--- src/rtl/rr_io_arbiter_pkg.sv ---
// Shared types and helpers for the pad-driven round-robin arbiter.
package rr_io_arbiter_pkg;

  // Arbiter FSM: grant, then one release cycle, then back to idle for re-arbitration.
  typedef enum logic [1:0] {
    StIdle    = 2'd0,
    StGrant   = 2'd1,
    StRelease = 2'd2
  } arb_state_e;

  localparam int unsigned DefaultMaxHold = 16;

  // Bits needed to index n items, never less than one so that vectors stay legal for n <= 1.
  function automatic int unsigned clog2_min1(input int unsigned n);
    int unsigned w;
    w = 0;
    for (int unsigned i = 0; i < 32; i++) begin
      if ((64'd1 << i) < {32'd0, n}) begin
        w = i + 1;
      end
    end
    return (w == 0) ? 1 : w;
  endfunction

endpackage

--- src/rtl/pad_sync.sv ---
// Multi-bit, multi-stage synchroniser for asynchronous pad inputs; every stage clears on reset.
module pad_sync #(
  parameter int unsigned Width  = 1,
  parameter int unsigned Stages = 2
) (
  input  logic             clk_i,
  input  logic             rst_i,
  input  logic [Width-1:0] d_i,
  output logic [Width-1:0] q_o
);

  logic [Width-1:0] stage_q [Stages];

  // Shift the raw pad value through the flop chain.
  always_ff @(posedge clk_i) begin
    if (rst_i) begin
      for (int s = 0; s < Stages; s++) begin
        stage_q[s] <= '0;
      end
    end else begin
      stage_q[0] <= d_i;
      for (int s = 1; s < Stages; s++) begin
        stage_q[s] <= stage_q[s-1];
      end
    end
  end

  assign q_o = stage_q[Stages-1];

endmodule

--- src/rtl/rr_io_arbiter.sv ---
// Round-robin arbiter for pad requests: synchronised inputs, bounded hold time with preemption
// when others are waiting, and a release cycle plus an idle cycle between successive owners.
module rr_io_arbiter
  import rr_io_arbiter_pkg::*;
#(
  parameter int unsigned N           = 3,
  parameter int unsigned MAX_HOLD    = DefaultMaxHold,
  parameter int unsigned SYNC_STAGES = 2
) (
  input  logic                     wb_clk_i,
  input  logic                     wb_rst_i,
  input  logic [N-1:0]             req_i,
  output logic [N-1:0]             gnt_o,
  output logic                     busy_o,
  output logic [clog2_min1(N)-1:0] owner_o,
  output logic                     preempt_o
);

  localparam int unsigned OW = clog2_min1(N);
  localparam int unsigned CW = clog2_min1(MAX_HOLD);

  localparam logic [OW-1:0] LastInit = OW'(N - 1);
  localparam logic [CW-1:0] HoldMax  = CW'(MAX_HOLD - 1);

  // Index of the lowest set bit of v (0 when v is empty).
  function automatic logic [OW-1:0] lowest_set(input logic [N-1:0] v);
    logic [OW-1:0] idx;
    idx = '0;
    for (int i = N - 1; i >= 0; i--) begin
      if (v[i]) begin
        idx = OW'(i);
      end
    end
    return idx;
  endfunction

  // Round-robin pick: requesters above the last owner first, otherwise wrap to the lowest index.
  function automatic logic [OW-1:0] pick_winner(input logic [N-1:0] req,
                                                input logic [OW-1:0] last);
    logic [N-1:0] above;
    for (int i = 0; i < N; i++) begin
      above[i] = req[i] && (i > int'(last));
    end
    return (|above) ? lowest_set(above) : lowest_set(req);
  endfunction

  logic [N-1:0]  req_s;
  arb_state_e    state_q;
  logic [OW-1:0] owner_q;
  logic [OW-1:0] last_q;
  logic [CW-1:0] cnt_q;
  logic [N-1:0]  gnt_q;
  logic          busy_q;
  logic [OW-1:0] owner_out_q;
  logic          preempt_q;

  logic [OW-1:0] winner;
  logic [N-1:0]  winner_mask;
  logic [N-1:0]  owner_mask;
  logic          owner_req;
  logic          others_waiting;

  pad_sync #(
    .Width (N),
    .Stages(SYNC_STAGES)
  ) u_pad_sync (
    .clk_i(wb_clk_i),
    .rst_i(wb_rst_i),
    .d_i  (req_i),
    .q_o  (req_s)
  );

  // Combinational winner scan and owner/competitor request decode.
  always_comb begin
    winner      = pick_winner(req_s, last_q);
    winner_mask = '0;
    owner_mask  = '0;
    for (int i = 0; i < N; i++) begin
      winner_mask[i] = (winner == OW'(i));
      owner_mask[i]  = (owner_q == OW'(i));
    end
    owner_req      = |(req_s & owner_mask);
    others_waiting = |(req_s & ~owner_mask);
  end

  // Arbiter FSM with registered outputs; a reset drops any grant on the same edge.
  always_ff @(posedge wb_clk_i) begin
    if (wb_rst_i) begin
      state_q     <= StIdle;
      owner_q     <= '0;
      last_q      <= LastInit;
      cnt_q       <= '0;
      gnt_q       <= '0;
      busy_q      <= 1'b0;
      owner_out_q <= '0;
      preempt_q   <= 1'b0;
    end else begin
      preempt_q <= 1'b0;
      unique case (state_q)
        StIdle: begin
          if (|req_s) begin
            state_q     <= StGrant;
            owner_q     <= winner;
            cnt_q       <= '0;
            gnt_q       <= winner_mask;
            busy_q      <= 1'b1;
            owner_out_q <= winner;
          end
        end
        StGrant: begin
          if (!owner_req) begin
            // Voluntary release takes priority over a coincident timeout.
            state_q     <= StRelease;
            gnt_q       <= '0;
            busy_q      <= 1'b0;
            owner_out_q <= '0;
          end else if ((cnt_q == HoldMax) && others_waiting) begin
            state_q     <= StRelease;
            gnt_q       <= '0;
            busy_q      <= 1'b0;
            owner_out_q <= '0;
            preempt_q   <= 1'b1;
          end else if (cnt_q != HoldMax) begin
            cnt_q <= cnt_q + CW'(1);
          end
        end
        StRelease: begin
          // The departing owner drops to lowest priority for the next scan.
          last_q  <= owner_q;
          cnt_q   <= '0;
          state_q <= StIdle;
        end
        default: begin
          state_q <= StIdle;
        end
      endcase
    end
  end

  assign gnt_o     = gnt_q;
  assign busy_o    = busy_q;
  assign preempt_o = preempt_q;

  if (N == 1) begin : g_single
    assign owner_o = '0;
  end else begin : g_multi
    assign owner_o = owner_out_q;
  end

endmodule

--- config.mk ---
export PLATFORM = asap7
export DESIGN_NAME = rr_io_arbiter
export DESIGN_NICKNAME = d
export VERILOG_FILES = /design/src/rtl/rr_io_arbiter_pkg.sv /design/src/rtl/pad_sync.sv /design/src/rtl/rr_io_arbiter.sv
export SDC_FILE = /design/constraint.sdc
export NUM_CORES = 1
export LEC_CHECK = 0
export BUFFER_PORTS_ARGS = -buffer_cell BUFx2_ASAP7_75t_R
export CAP_MARGIN = 20
export CORE_AREA = 1 1 6.6 6.8
export CORNER = BC
export CTS_CLUSTER_DIAMETER = 40
export CTS_CLUSTER_SIZE = 8
export DETAILED_ROUTE_END_ITERATION = 12
export DIE_AREA = 0 0 7.6 7.8
export PLACE_DENSITY = 0.72
export SYNTH_ARGS = -nofsm -noshare
export SYNTH_HDL_FRONTEND = slang
export SYNTH_SLANG_ARGS = --single-unit
--- constraint.sdc ---
# times in ps, capacitances in fF
create_clock -name wb_clk_i -period 180 [get_ports wb_clk_i]
set_clock_uncertainty 15 [all_clocks]
set_input_delay 9 -clock wb_clk_i [delete_from_list [all_inputs] [get_ports wb_clk_i]]
set_output_delay 9 -clock wb_clk_i [all_outputs]
set_load 5 [all_outputs]
# Word level (Yosys, flattened, before mapping)
# Memory sizes are Yosys's and may differ from the RTL's.
# Cells that the tools add are included.
[word_totals] regBits=17 ram_bits=6 input_bits=5 elab_cells=82 memories=1
[op_classes] addsub=1 magnitude_cmp=2 eq_ne=13 mux=33 n_bitwise=7 n_reduce_logical=17
[mem_list] name="u_pad_sync.stage_q" words=2 width=3 rd=2 rd_ports_with_merged_regs=0 wr=2 line_no="pad_sync.sv:12" source="logic [Width-1:0] stage_q [Stages];"
[op_table] operator="2-bit two-way mux" n=12
[op_table] operator="4-bit two-way mux" n=4
[op_table] operator="3-bit two-way mux" n=5
[op_table] operator="4-bit one-hot mux with 3 select lines" n=1
[op_table] operator="3-bit OR reduction" n=4
[op_table] operator="2-bit != test (second input constant)" n=4
[op_table] operator="2-bit one-hot mux with 2 select lines" n=2
[op_table] operator="1-bit two-way mux" n=7
[op_table] operator="3-bit AND" n=2
[op_table] operator="2-bit by 1-bit == test with 1-bit output (second input constant)" n=3
[op_table] operator="2-bit == test (second input constant)" n=3
[op_table] operator="2-bit zero test" n=3
[op_table] operator="3-bit one-hot mux with 2 select lines" n=1
[op_table] operator="5-bit AND reduction" n=1
[op_table] operator="4-bit by 1-bit adder with 4-bit output (second input constant)" n=1
[op_table] operator="4-bit == test (second input constant)" n=1
[op_table] operator="4-bit != test (second input constant)" n=1
[op_table] operator="2-bit AND reduction" n=2
[op_table] operator="1-bit logical AND" n=3
[op_table] operator="3-bit != test (second input constant)" n=1
[op_table] operator="3-bit inverter" n=1
[op_table] operator="3-bit AND reduction" n=1
[op_table] operator="3-bit nonzero test" n=1
[op_table] operator="1-bit by 2-bit > comparator with 1-bit output (first input constant)" n=1
[op_table] operator="other kinds (6)" n=8

# Logic depth before layout (Yosys ltp)
# Gate-level depths: netlist (run 1).
[depth] ltp_word=8 depth_mapped=6 ltp_nobuf=5

# Modules after synthesis
# From an unflattened synthesis (run 1), not the netlist that was laid out.
[unflattened] hier_cells=128 area_unflattened_um2=15.513
[by_module_without_submodules] module="rr_io_arbiter" n_inst=1 cells_per_inst=109 area_per_inst_um2=12.641 seq_area_each_um2=4.374
[by_module_without_submodules] module="pad_sync" n_inst=1 cells_per_inst=19 area_per_inst_um2=2.872 seq_area_each_um2=1.750

# Least setup slack after synthesis (run 1)
# Ideal clock, no wire load.
[synth_timing] path_type="flip-flop to flip-flop" from="register state_q[0]" to="register cnt_q[3]" setup_ps=15.1 arrival_time_ps=160.0 path_slack_ps=-10.2 stages_incl_launch_ff=6 path_buffers=0 period_less_slack_ps=190.2 path_cell_list="DFFHQNx1 -> INVx1 -> AND3x1 -> OA21x2 -> AND5x1 -> AO21x1"
[synth_between] elab_chain_len=3 elab_cells_between_ends=10
[synth_rtl] item="start: declaration" line_no="rr_io_arbiter.sv:48" source="arb_state_e state_q;"
[synth_rtl] item="start signal: assignment" line_no="rr_io_arbiter.sv:89" source="state_q <= StIdle;"
[synth_rtl] item="start signal: assignment" line_no="rr_io_arbiter.sv:102" source="state_q <= StGrant;"
[synth_rtl] item="start signal: assignment" line_no="rr_io_arbiter.sv:113" source="state_q <= StRelease;"
[synth_rtl] item="2-bit by 1-bit == test with 1-bit output, or another cell as far along" line_no="rr_io_arbiter.sv:99" source="unique case (state_q)"
[synth_rtl] item="2-bit != test (no line) / 3-bit nonzero test (equally long branches)"
[synth_rtl] item="5-bit AND reduction (no line)"
[synth_rtl] item="end signal: assignment" line_no="rr_io_arbiter.sv:124" source="cnt_q <= cnt_q + CW'(1);"
[synth_rtl] item="end: declaration" line_no="rr_io_arbiter.sv:51" source="logic [CW-1:0] cnt_q;"
# Several ways; a longest one is shown, not always the timed one.
# A chain may end at the register's enable or synchronous reset.

==> results list, run 1 <==
- From bottom edge to top edge, the die measures 7.80 um.
* Worst Setup Start Kind: register
- Clock latency on the worst-skew pair, taken at its later pin, is around 35 ps.
- Overall die width: around 7.6 um
- Number of nets produced by synthesis: between 100 and 150
- Clock sink count: 21
- Dividing the detail-routed wire length by the instance count gives approximately 1.3 um.
- Critical path depth in cells: 5
* Slowest cell on the critical path: DFFHQNx2_ASAP7_75t_R
* Gate power share: about a fifth
- DFFHQNx1_ASAP7_75t_R is the most common cell in the netlist.
- DR vias/cell: approximately 5.7
* Clock period minus worst slack: 185 ps
* Largest driver fanout on the critical path: 6
* Power dissipated by switching net loads: just under 0.1 mW
- The share of synthesized area in the top cell type comes to between 40 and 50%.
- At the pin with the least slew margin, the transition time is 50.0 ps.
- Via count of the first global-routing pass: around 1.1k
* RSZ-0062 raised after global routing: true
- Synth Instances: ~120
* I/O Buffers: 11
- Worst path setup slack after routing: -4.58 ps
* Final total power: about 0.38 mW
- Top cells by count, synth: DFFHQNx1_ASAP7_75t_R (21), INVx1_ASAP7_75t_R (18), NOR2x1_ASAP7_75t_R (9)
- During I/O placement, the number of pins put on the boundary was 12.
- By startpoint and endpoint, the worst setup path is classified as register to register.
* Initial Util: between 40% and 50%
* Run status: complete, but fails checks
- DRC violations left: 0
- The analysis attributes to cell leakage a power of 12.7 nW.
* Switching share of power: about 26%
- Count of pins over their slew limit: 0
- By area the synthesized netlist is led by DFFHQNx1_ASAP7_75t_R (41%), OA21x2_ASAP7_75t_R (5.4%), INVx1_ASAP7_75t_R (5.2%).
* Violations in the final reports: negative setup slack
- At the worst endpoint, the required time is approximately 190 ps.
* Kind of end point of the critical path: register
* Synthesized cell area: around 15 um2
* Clock buffers created by TritonCTS: 3
- Starting DRT DRC Count: 6
* Max rail drop VDD: 0.00971 V
* Worst setup slack after placement: -5.26 ps
* Number of core rows: 21
- Post-Place Cell Area: between 15 and 20 um2
* Endpoints failing hold: 0
- The root buffer cell chosen for the clock tree is BUFx2_ASAP7_75t_R.
- Post-route ant nets: 0
- Worst slew slack as a fraction of its limit: between 80% and 90%
- STA puts the critical path data arrival time at 196 ps.
- The first detailed-routing pass took 2 iterations.
- After synthesis, the share of flip-flops with an asynchronous set or reset is 0%.
* Seq pwr share: approximately half
- In this run, the clock network consumes a little under a third of the power.
- Synthesized area divided by synthesized cell count: 0.129 um2
- For this design the ratio of total power to cell area is approximately 19000 nW/um2.
* Routed Wire Length: roughly 270 um
- Delay of the slowest cell on the worst path: about 54 ps
- Area of the die: slightly below 60 um2
- The net count of the finished layout is roughly 160.
* Global-route usage over all layers: 6.00%
* Number of instances in the placed design: about 180
- Hold Crit Depth: 4
* Post-layout instance count excluding filler cells: between 150 and 200
- HPWL after DPL: around 200 um
* End-of-flow core utilization: between 60 and 70%
* Seq cells post-synth: 21
- Layout cell share with drive strength beyond 1: around 46%
- After clock tree synthesis, the clock-pin slew on the worst setup and hold paths is 27 ps.
- Endpoints failing setup: 5
* Overall via count from detail_route: between 1k and 1.5k
- Cell variety after synth: 27
* Worst R2R Path Depth: 5
- Floorplan core area: between 30 and 40 um2
- The tightest min-delay check is of the input port to register type.
- Biggest area consumer among synthesized cells: DFFHQNx1_ASAP7_75t_R
* GP Congestion: 0.480
* Maximum number of pins on one net before global-route repair: 13
- Hold is met by 1.83 ps.
* Commonest register cell after synthesis: DFFHQNx1_ASAP7_75t_R
* Cell internal pwr: 0.280 mW
- Total of warnings raised by yosys: 1
- Clk buf depth: 2
- After layout, the worst path uses 103% of the clock period.
- The layout has roughly 170 filler cells.
- Across the run, the number of max-cap violations was 0.
- TritonCTS built the clock tree.
- Sequential element share of the synthesized area: about two fifths
- Count of antenna diodes in the layout: 0
- Worst path top cell family by delay: simple AND/OR/NAND/NOR gates
- H-tree levels: 1
- The first global-routing pass estimated 462 um of wire.
- Maximum operating frequency: around 5400 MHz
* Crit path buf inv count: 0
- The finished cells cover around 20 um2.
- From synthesis to final layout, the design area changed by 30.3%.
- Adding up every negative setup slack in the final design gives -8.24 ps.
* Worst path cell trace: AND3x2, OR3x2, OR3x1, AND3x1, AOI221x1
- For this run the aggregate overflow at the end of global routing stands at 0.
==> worst reg2reg max path, stage by stage, from the launching register on <==
cell and delay, ps:
DFFHQNx2_ASAP7_75t_R 54, AND3x2_ASAP7_75t_R 23, OR3x2_ASAP7_75t_R 29, OR3x1_ASAP7_75t_R 28, AND3x1_ASAP7_75t_R 16, AOI221x1_ASAP7_75t_R 11
==> power groups by stage <==
| stage | sequential (mW) | combinational, mW | clock (mW) |
|---|---|---|---|
| global route | 0.189 | 0.0741 | 0.122 |
| finish | 0.189 | 0.0714 | 0.117 |
| CTS | 0.189 | 0.0714 | 0.118 |
| detailed placement | 0.195 | 0.0658 | 0 |
| floorplan | 0.195 | 0.0483 | 0 |
| global placement | 0.195 | 0.0653 | 0 |
==> flip-flops by register name, indices dropped and copies added (netlist names) <==
signal and cells:
state_q 2, gnt_o 2, last_q 2, owner_q 2
preempt_o 1, owner_o 1, cnt_q 4, u_pad_sync.stage_q 6
busy_o 1
==> kinds of logic (layout without fill, tap and decap cells) <==
group / Yosys count / count (layout) / share of synthesized area, %
AND/OR/NAND/NOR: 41 / 41 / 25.3
flip-flops: 21 / 21 / 40.7
AO/OA/AOI/OAI: 31 / 31 / 25.2
buffers and inverters: 24 / 64 / 8.82
==> per-layer routing <==
metal | up-vias | routed length [um] | global-route usage (%)
M1 | 479 | - | -
M2 | 600 | 106 | 11.9
M3 | 44 | 137 | 13.4
M4 | 11 | 15 | 1.59
M5 | 0 | 9 | 2.33
M6 | 0 | 0 | 0
M7 | - | 0 | 0
==> layout make-up <==
cell class	count	area, um2	area share, %
Clock buffer	4	0.452	2.30
Inverter	18	0.816	4.16
Multi-Input combinational cell	72	7.60	38.7
Sequential cell	21	6.17	31.4
Tap cell	42	1.22	6.25
Timing Repair Buffer	42	3.35	17.1
==> path summary, 6_finish.rpt <==
path / start / end / slack (ps)
worst max-delay path: u_pad_sync.stage_q[0][3] / gnt_o[2] / -5
worst min-delay path: wb_rst_i / preempt_o / 2
worst min register to register: u_pad_sync.stage_q[0][2] / u_pad_sync.stage_q[0][5] / 19
worst max register to register: u_pad_sync.stage_q[0][3] / gnt_o[2] / -5
==> placed cells by master (no fill, tap or decap), drive strengths merged <==
cell type and count:
DFFHQN 21, AND2 3, INV 18, AO211 2, OR4 2, AND4 3, OA21 8, OA22 1
AOI221 2, NAND2 8, AO32 1, OAI21 1, BUF 46, OA211 4, AOI211 1, AND5 1
AOI21 4, NOR2 9, NOR3 1, AND3 9, AO21 7, OR3 5
==> what timing repair did <==
| action | in CTS | in global routing |
|---|---|---|
| setup buffers | 1 | 0 |
| hold endpoints to repair | 18 | 0 |
| resized for setup | 2 | 1 |
| pin swaps | 2 | 3 |
| hold buffers | 11 | 0 |
| gates cloned | 0 | 0 |
| setup endpoints to repair | 4 | 6 |
(Power assumes the default switching activity.)
==> inputs of run 2 (changes only) <==
- CORE_AREA: 1 1 6.6 6.8 -> 1 1 6.3 6.5
- DIE_AREA: 0 0 7.6 7.8 -> 0 0 7.3 7.5
- PLACE_DENSITY: 0.72 -> 0.76
- clock period: 180 -> 190 ps (I/O delays scaled with it)
==> results list, run 2 (synthesis gave the netlist of run 1 again) <==
* Run status: finished, final reports clean
- Root buf cell: BUFx2_ASAP7_75t_R
- Routed Wire Length: 267 um
- Number of nets in the layout: approximately 160
- The library cell used most frequently in the layout, excluding fill and tap cells, is BUFx2_ASAP7_75t_R.
- Number of core rows: 20
- Buffers inserted during clock tree synthesis total 3.
* # Max-Cap Violations: 0
- Number of filler instances in the final layout: around 140
* Clk buf depth: 2
* Class of the tightest hold or removal check: input port to register
- Pleak: between 10 and 15 nW
- 12 I/O pins were placed.
- Actual slew at the worst max-slew pin: slightly above 50 ps
- Count of antenna diodes in the layout: 0
* Initial Util: ~53%
- Walking the worst path, the cells encountered are AND3x4, OR3x2, OR3x1, AND3x1, AOI221x1.
- Number of instances in the placed design: between 150 and 200
* End-of-flow core utilization: between 60% and 70%
- Data arrives at the worst endpoint at about 200 ps.
- After detailed routing, the average wire length per cell comes to between 1 and 1.5 um.
- Via count of the first global-routing pass: roughly 1.1k
- The design draws approximately 0.33 mW.
- After detailed placement, the total cell area comes to between 15 and 20 um2.
- Worst hold slack: roughly 2.9 ps
- In this run the standard cell core region covers approximately 28 um2.
* Max rail drop VDD: around 0.0080 V
- Worst R2R Path Depth: 5
* Clock slew at the register clock pins of the worst setup and hold paths: 28 ps
- Once routing completed, OpenROAD measured the worst setup slack at 1.01 ps.
* Slowest cell on the critical path: DFFHQNx2_ASAP7_75t_R
- Leaving out fill and tap cells, the most frequent cells in the layout are BUFx2_ASAP7_75t_R (26), DFFHQNx1_ASAP7_75t_R (20), INVx1_ASAP7_75t_R (17), BUFx3_ASAP7_75t_R (16), NOR2x1_ASAP7_75t_R (9).
- HPWL after DPL: approximately 200 um
* Layout Cell Area excl Fill: ~19 um2
* RSZ-0062 raised after global routing: true
* Post-layout instance count excluding filler cells: 193
- Maximum operating frequency: ~5300 MHz
* DRC violations left: 0
* Registers with the most flip-flops: u_pad_sync.stage_q (6), cnt_q (4)
- Summed over all failing endpoints, the final setup total negative slack is 0 ps.
- Measured against its own limit, the worst slew margin works out to ~84%.
- Clock tree from TritonCTS: done
- Clock sink count: 21
- I/O Buffers: 11
* Layout cell share with drive strength beyond 1: 42.5%
* Overall via count from detail_route: 1151
- In this run the remaining antenna-violating nets after routing total 0.
- Starting DRT DRC Count: 23
- The final number of hold-violating endpoints is 0.
- Clock latency at the later pin of the worst-skew pair: 35 ps
- Endpoints failing setup: 0
* DR vias/cell: slightly below 6
- u_pad_sync.stage_q holds more flip-flops than any other register.
- Data on the critical path is required at its endpoint by roughly 200 ps.
- Worst Setup Start Kind: register
* Maximum number of pins on one net before global-route repair: 13
* Critical path type: register to register
- Relative to the synthesized area, the layout overhead comes to 26.9%.
- The register with the most flip-flops in the layout has 6 of them.
* Hold Crit Depth: 4
- At the end of routability-driven placement, the weighted congestion stood at 0.482.
* Delay of the slowest cell on the worst path: 55 ps
- For this design the ratio of total power to cell area is 17000 nW/um2.
- The die covers between 50 and 60 um2.
* Die H: ~7.5 um
- Worst setup slack after placement: about 2.4 ps
* Count of pins over their slew limit: 0
- CTS built an H-tree with a depth of 1.
- The first TritonRoute pass finished after 2 iterations.
- The first global-routing pass estimated between 400 and 500 um of wire.
- Overall die width: 7.30 um
* Global-route usage over all layers: ~6.3%
- The worst setup path is captured at a register.
- Clock period minus worst slack: 189 ps
* Post-route clock period utilization: 99.5%
- Along the worst path, the maximum fanout reaches 6.
* GR Overflow Total: 0
run 2: changes by cell type in the layout (fill, tap and decap cells not counted), sizes merged:
| cell | change |
|---|---|
| BUF | -4 |
run 2: what timing repair did:
action                                  4_1_cts  5_1_grt
hold buffers                                 11        0
gates resized for setup                       0        2
hold endpoints to repair                     18        0
endpoints found under the setup margin        0        1
setup buffers                                 0        1
run 2: area by class of cell:
cell class / instances / area [um2] / area share [%]
Sequential cell: 21 / 6.14 / 32.1
Tap cell: 40 / 1.17 / 6.11
Timing Repair Buffer: 38 / 3.00 / 15.7
Multi-Input combinational cell: 72 / 7.70 / 40.3
Clock buffer: 4 / 0.292 / 1.53
Inverter: 18 / 0.802 / 4.20
run 2: per-layer routing:
metal	vias to the layer above	global-route usage, %	wire length, um
M1	471	-	-
M2	608	12.6	97
M3	65	13.8	144
M4	7	2.30	22
M5	0	1.60	4
M6	0	0	0
M7	-	0	0
run 2: report_power, final:
| part | switching [mW] | internal, mW |
|---|---|---|
| registers | 0.00532 | 0.173 |
| clock network | 0.0516 | 0.0282 |
| logic | 0.0325 | 0.0343 |
run 2: worst paths after layout:
path	startpoint	to	slack, ps
max	u_pad_sync.stage_q[0][3]	gnt_o[2]	1
min	wb_rst_i	preempt_o	3
max reg2reg	u_pad_sync.stage_q[0][3]	gnt_o[2]	1
min reg2reg	u_pad_sync.stage_q[0][1]	u_pad_sync.stage_q[0][4]	19
run 2: worst max-delay path: cells and delay by family (launching register included):
family             cells  cell delay, ps
DFF                    1              55
and+or+nand+nor        4              96
AOI/OAI and AO/OA      1              11
==> inputs of run 3 (changes only) <==
- ABC_AREA: not set -> 1
- BUFFER_PORTS_ARGS: -buffer_cell BUFx2_ASAP7_75t_R -> -buffer_cell BUFx4_ASAP7_75t_R
- CORE_AREA: 1 1 6.3 6.5 -> 1 1 6.7 6.9
- DIE_AREA: 0 0 7.3 7.5 -> 0 0 7.7 7.9
- PLACE_DENSITY: 0.76 -> 0.77
==> results list, run 3 <==
- GR Overflow Total: 0
* Worst hold slack: slightly above 3 ps
* Number of instances in the placed design: roughly 190
- Entering global routing, the biggest net connects 13 pins.
- Number of core rows: 21
* Worst slew slack as a fraction of its limit: a little over four fifths
* Pleak: roughly 13 nW
* Count of pins over their slew limit: 0
- The floorplan step defined a die boundary enclosing slightly above 60 um2.
- For this run, the number of Yosys warnings is 1.
* Sequential element share of the synthesized area: 34.2%
- Walking the worst path, the cells encountered are BUFx3, OAI21x1, NAND2x1, INVx1, AOI21x1, OAI21x1, NOR2x1, NOR2x2.
* Detail Route M3 WL: 165 um
- In the layout the commonest cells are DFFHQNx1_ASAP7_75t_R (20), NAND2x1_ASAP7_75t_R (18), INVx1_ASAP7_75t_R (16), BUFx2_ASAP7_75t_R (15), OAI21x1_ASAP7_75t_R (14).
- # Max-Cap Violations: 0
* Commonest register cell after synthesis: DFFHQNx1_ASAP7_75t_R
- TNS Setup: 0 ps
- After routing the design area is between 20 and 25 um2.
- For the worst setup path, the data arrival time is a little under 200 ps.
- Wire length of the first global-routing pass: around 500 um
- Clock tree from TritonCTS: done
- The post-route netlist has 36.5% of its cells at a drive strength greater than 1.
- In the routed layout, each cell is associated on average with a via count of 5.36.
- At the pin with the least slew margin, the transition time is 53.3 ps.
- By instance count, the cell type seen most on the critical path is OAI21x1_ASAP7_75t_R.
- The number of global-route vias before repair came to 1198.
- Synthesized cell area: 17.9 um2
* Growth of design area from synthesis to finish: 20.5%
- For this design, the sink count on the clock tree is 21.
* Top cells by count, synth: DFFHQNx1_ASAP7_75t_R (21), NAND2x1_ASAP7_75t_R (18), INVx1_ASAP7_75t_R (16)
- Synthesized area divided by synthesized cell count: 0.129 um2
* Floorplan core area: approximately 32 um2
- Worst path setup slack after routing: approximately 5.2 ps
- Counting I/O delays and the setup requirement, the final critical path takes around 180 ps.
* Delay of the slowest cell on the worst path: 60 ps
- Together, buffers and inverters on the worst path number 2.
* Clock latency at the later pin of the worst-skew pair: roughly 35 ps
* Library cell with the highest instance count after synthesis: DFFHQNx1_ASAP7_75t_R
* Worst R2R Path Depth: 8
* Commonest non-fill, non-tap cell in the layout: DFFHQNx1_ASAP7_75t_R
* Most flop-heavy register: u_pad_sync.stage_q
* Biggest area consumer among synthesized cells: DFFHQNx1_ASAP7_75t_R
- Overall die width: roughly 7.7 um
- The largest individual stage delay along the critical path comes from the cell DFFHQNx2_ASAP7_75t_R.
- After detailed routing, the number of remaining DRC violations is 0.
- Based on the critical path, the design can be clocked at up to ~5400 MHz.
* I/O Buffers: 11
- The root buffer cell chosen for the clock tree is BUFx2_ASAP7_75t_R.
- STA classifies the critical path endpoint as a register.
- At the end of routability-driven placement, the weighted congestion stood at slightly below 0.5.
* Clk buf depth: 2
- The count of nets left with antenna violations once routing finished came out at 0.
* Die H: just under 8 um
* Starting DRT DRC Count: 19
- Seq cells post-synth: 21
- The number of antenna diodes in the final layout is 0.
- Sorting the synthesized cells by area gives the leading types as DFFHQNx1_ASAP7_75t_R (34%), OAI21x1_ASAP7_75t_R (9.1%), NAND2x1_ASAP7_75t_R (8.8%).
- Run status: finished, final reports clean
- Along the worst hold path, the cell count comes to 5.
- Setup repair after global routing left no endpoint under its margin.
- Global routing used under 10% of the available tracks.
- Largest register FFs: 6
- TritonCTS created 3 clock buffers.
- STA classifies the critical path startpoint as a register.
* Worst setup slack after placement: -0.0715 ps
- Dividing the detail-routed wire length by the instance count gives 1.40 um.
* Largest driver fanout on the critical path: 4
- IR analysis of the VDD net gives a maximum drop of 0.00942 V.
- Detailed routing placed a total of around 20 um of wire on M4.
- In this run the power density over the cells is approximately 18000 nW/um2.
- The routed design has a little under 300 um of wire.
- I/O Pins: 12
- Routed length on M2: around 100 um
- Setup violations remaining at the end of the flow were counted as 0.
- Cell variety after synth: 27
- Synth Instances: ~140
* Clock slew at the register clock pins of the worst setup and hold paths: between 20 and 30 ps
* Highest routing layer actually used: M5
- Number of nets produced by synthesis: around 140
- Async set or reset register ratio after synthesis: 0%
- H-tree levels: 1
- Post-route clock period utilization: between 90 and 100%
- Registers with the most flip-flops: u_pad_sync.stage_q (6), cnt_q (4)
* Post-Place Cell Area: 20.3 um2
* Endpoints failing hold: 0
- Class of the tightest hold or removal check: input port to register
* Number of nets in the layout: approximately 170
- HPWL after DPL: 224 um
* Data required time of the critical path: around 200 ps
- For this run, the number of standard cells in the final layout without fillers is 209.
* Initial Util: between 50 and 60%
- Worst path top cell family by delay: flip-flops
- The critical path crosses 8 cells after its start point.
* Overall via count from detail_route: approximately 1.1k
* Post-synth top area share: approximately a third
- Router iterations before antenna repair: 2
- Critical path type: register to register
## run 3: layout make-up
type                    count  area [um2]
repair buffers             29        2.58
fillers                   166        10.6
clock buffers               4       0.452
inverters                  22        1.12
well taps                  42        1.22
multi-input cells          91        10.1
flip-flops and latches     21        6.14
## run 3: per-layer routing
metal	vias up	track usage, %
M6	0	0
M3	34	15.6
M7	-	0
M1	489	-
M2	590	12.2
M4	7	2.19
M5	0	1.23
## run 3: worst paths after layout
kind | from | endpoint | slack, ps
worst max register to register | owner_q[0] | gnt_o[2] | 5
worst max-delay path | owner_q[0] | gnt_o[2] | 5
worst min-delay path | wb_rst_i | owner_q[1] | 3
worst min register to register | u_pad_sync.stage_q[0][1] | u_pad_sync.stage_q[0][4] | 19
## run 3: logic make-up after synthesis
kind of cell,count (synthesis),share of synthesized area [%]
flip-flops,21,34.2
AND/OR/NAND/NOR,54,32.5
buffers and inverters,27,9.60
AO/OA/AOI/OAI,35,21.9
XOR/XNOR,2,1.79
## run 3: where the power goes
part           switching [mW]  total (mW)  leakage [nW]  internal [mW]
registers             0.00705       0.183          3.43          0.176
clock network          0.0545       0.112         0.359         0.0573
logic                  0.0574      0.0959          9.44         0.0385
total                   0.119       0.391          13.2          0.272
## run 3: worst register-to-register path, stage by stage (launching register included)
cell and delay, ps:
DFFHQNx2_ASAP7_75t_R 60, BUFx3_ASAP7_75t_R 22, OAI21x1_ASAP7_75t_R 10, NAND2x1_ASAP7_75t_R 10
INVx1_ASAP7_75t_R 9, AOI21x1_ASAP7_75t_R 10, OAI21x1_ASAP7_75t_R 18, NOR2x1_ASAP7_75t_R 16
NOR2x2_ASAP7_75t_R 8
## run 3: metrics by stage
| stage | power (mW) | utilization, % |
|---|---|---|
| 3_5_place_dp | 0.280 | 63.0 |
| 5_1_grt | 0.402 | 67.2 |
| 6_report | 0.391 | 67.2 |
| 3_3_place_gp | 0.279 | 63.0 |
| 4_1_cts | 0.392 | 67.1 |
| 2_1_floorplan | 0.263 | - |
## run 3: timing repair
action,CTS,global route
hold buffers,12,0
setup endpoints to repair,0,4
endpoints found under the hold margin,15,0
setup buffers,0,0
resized for setup,0,1
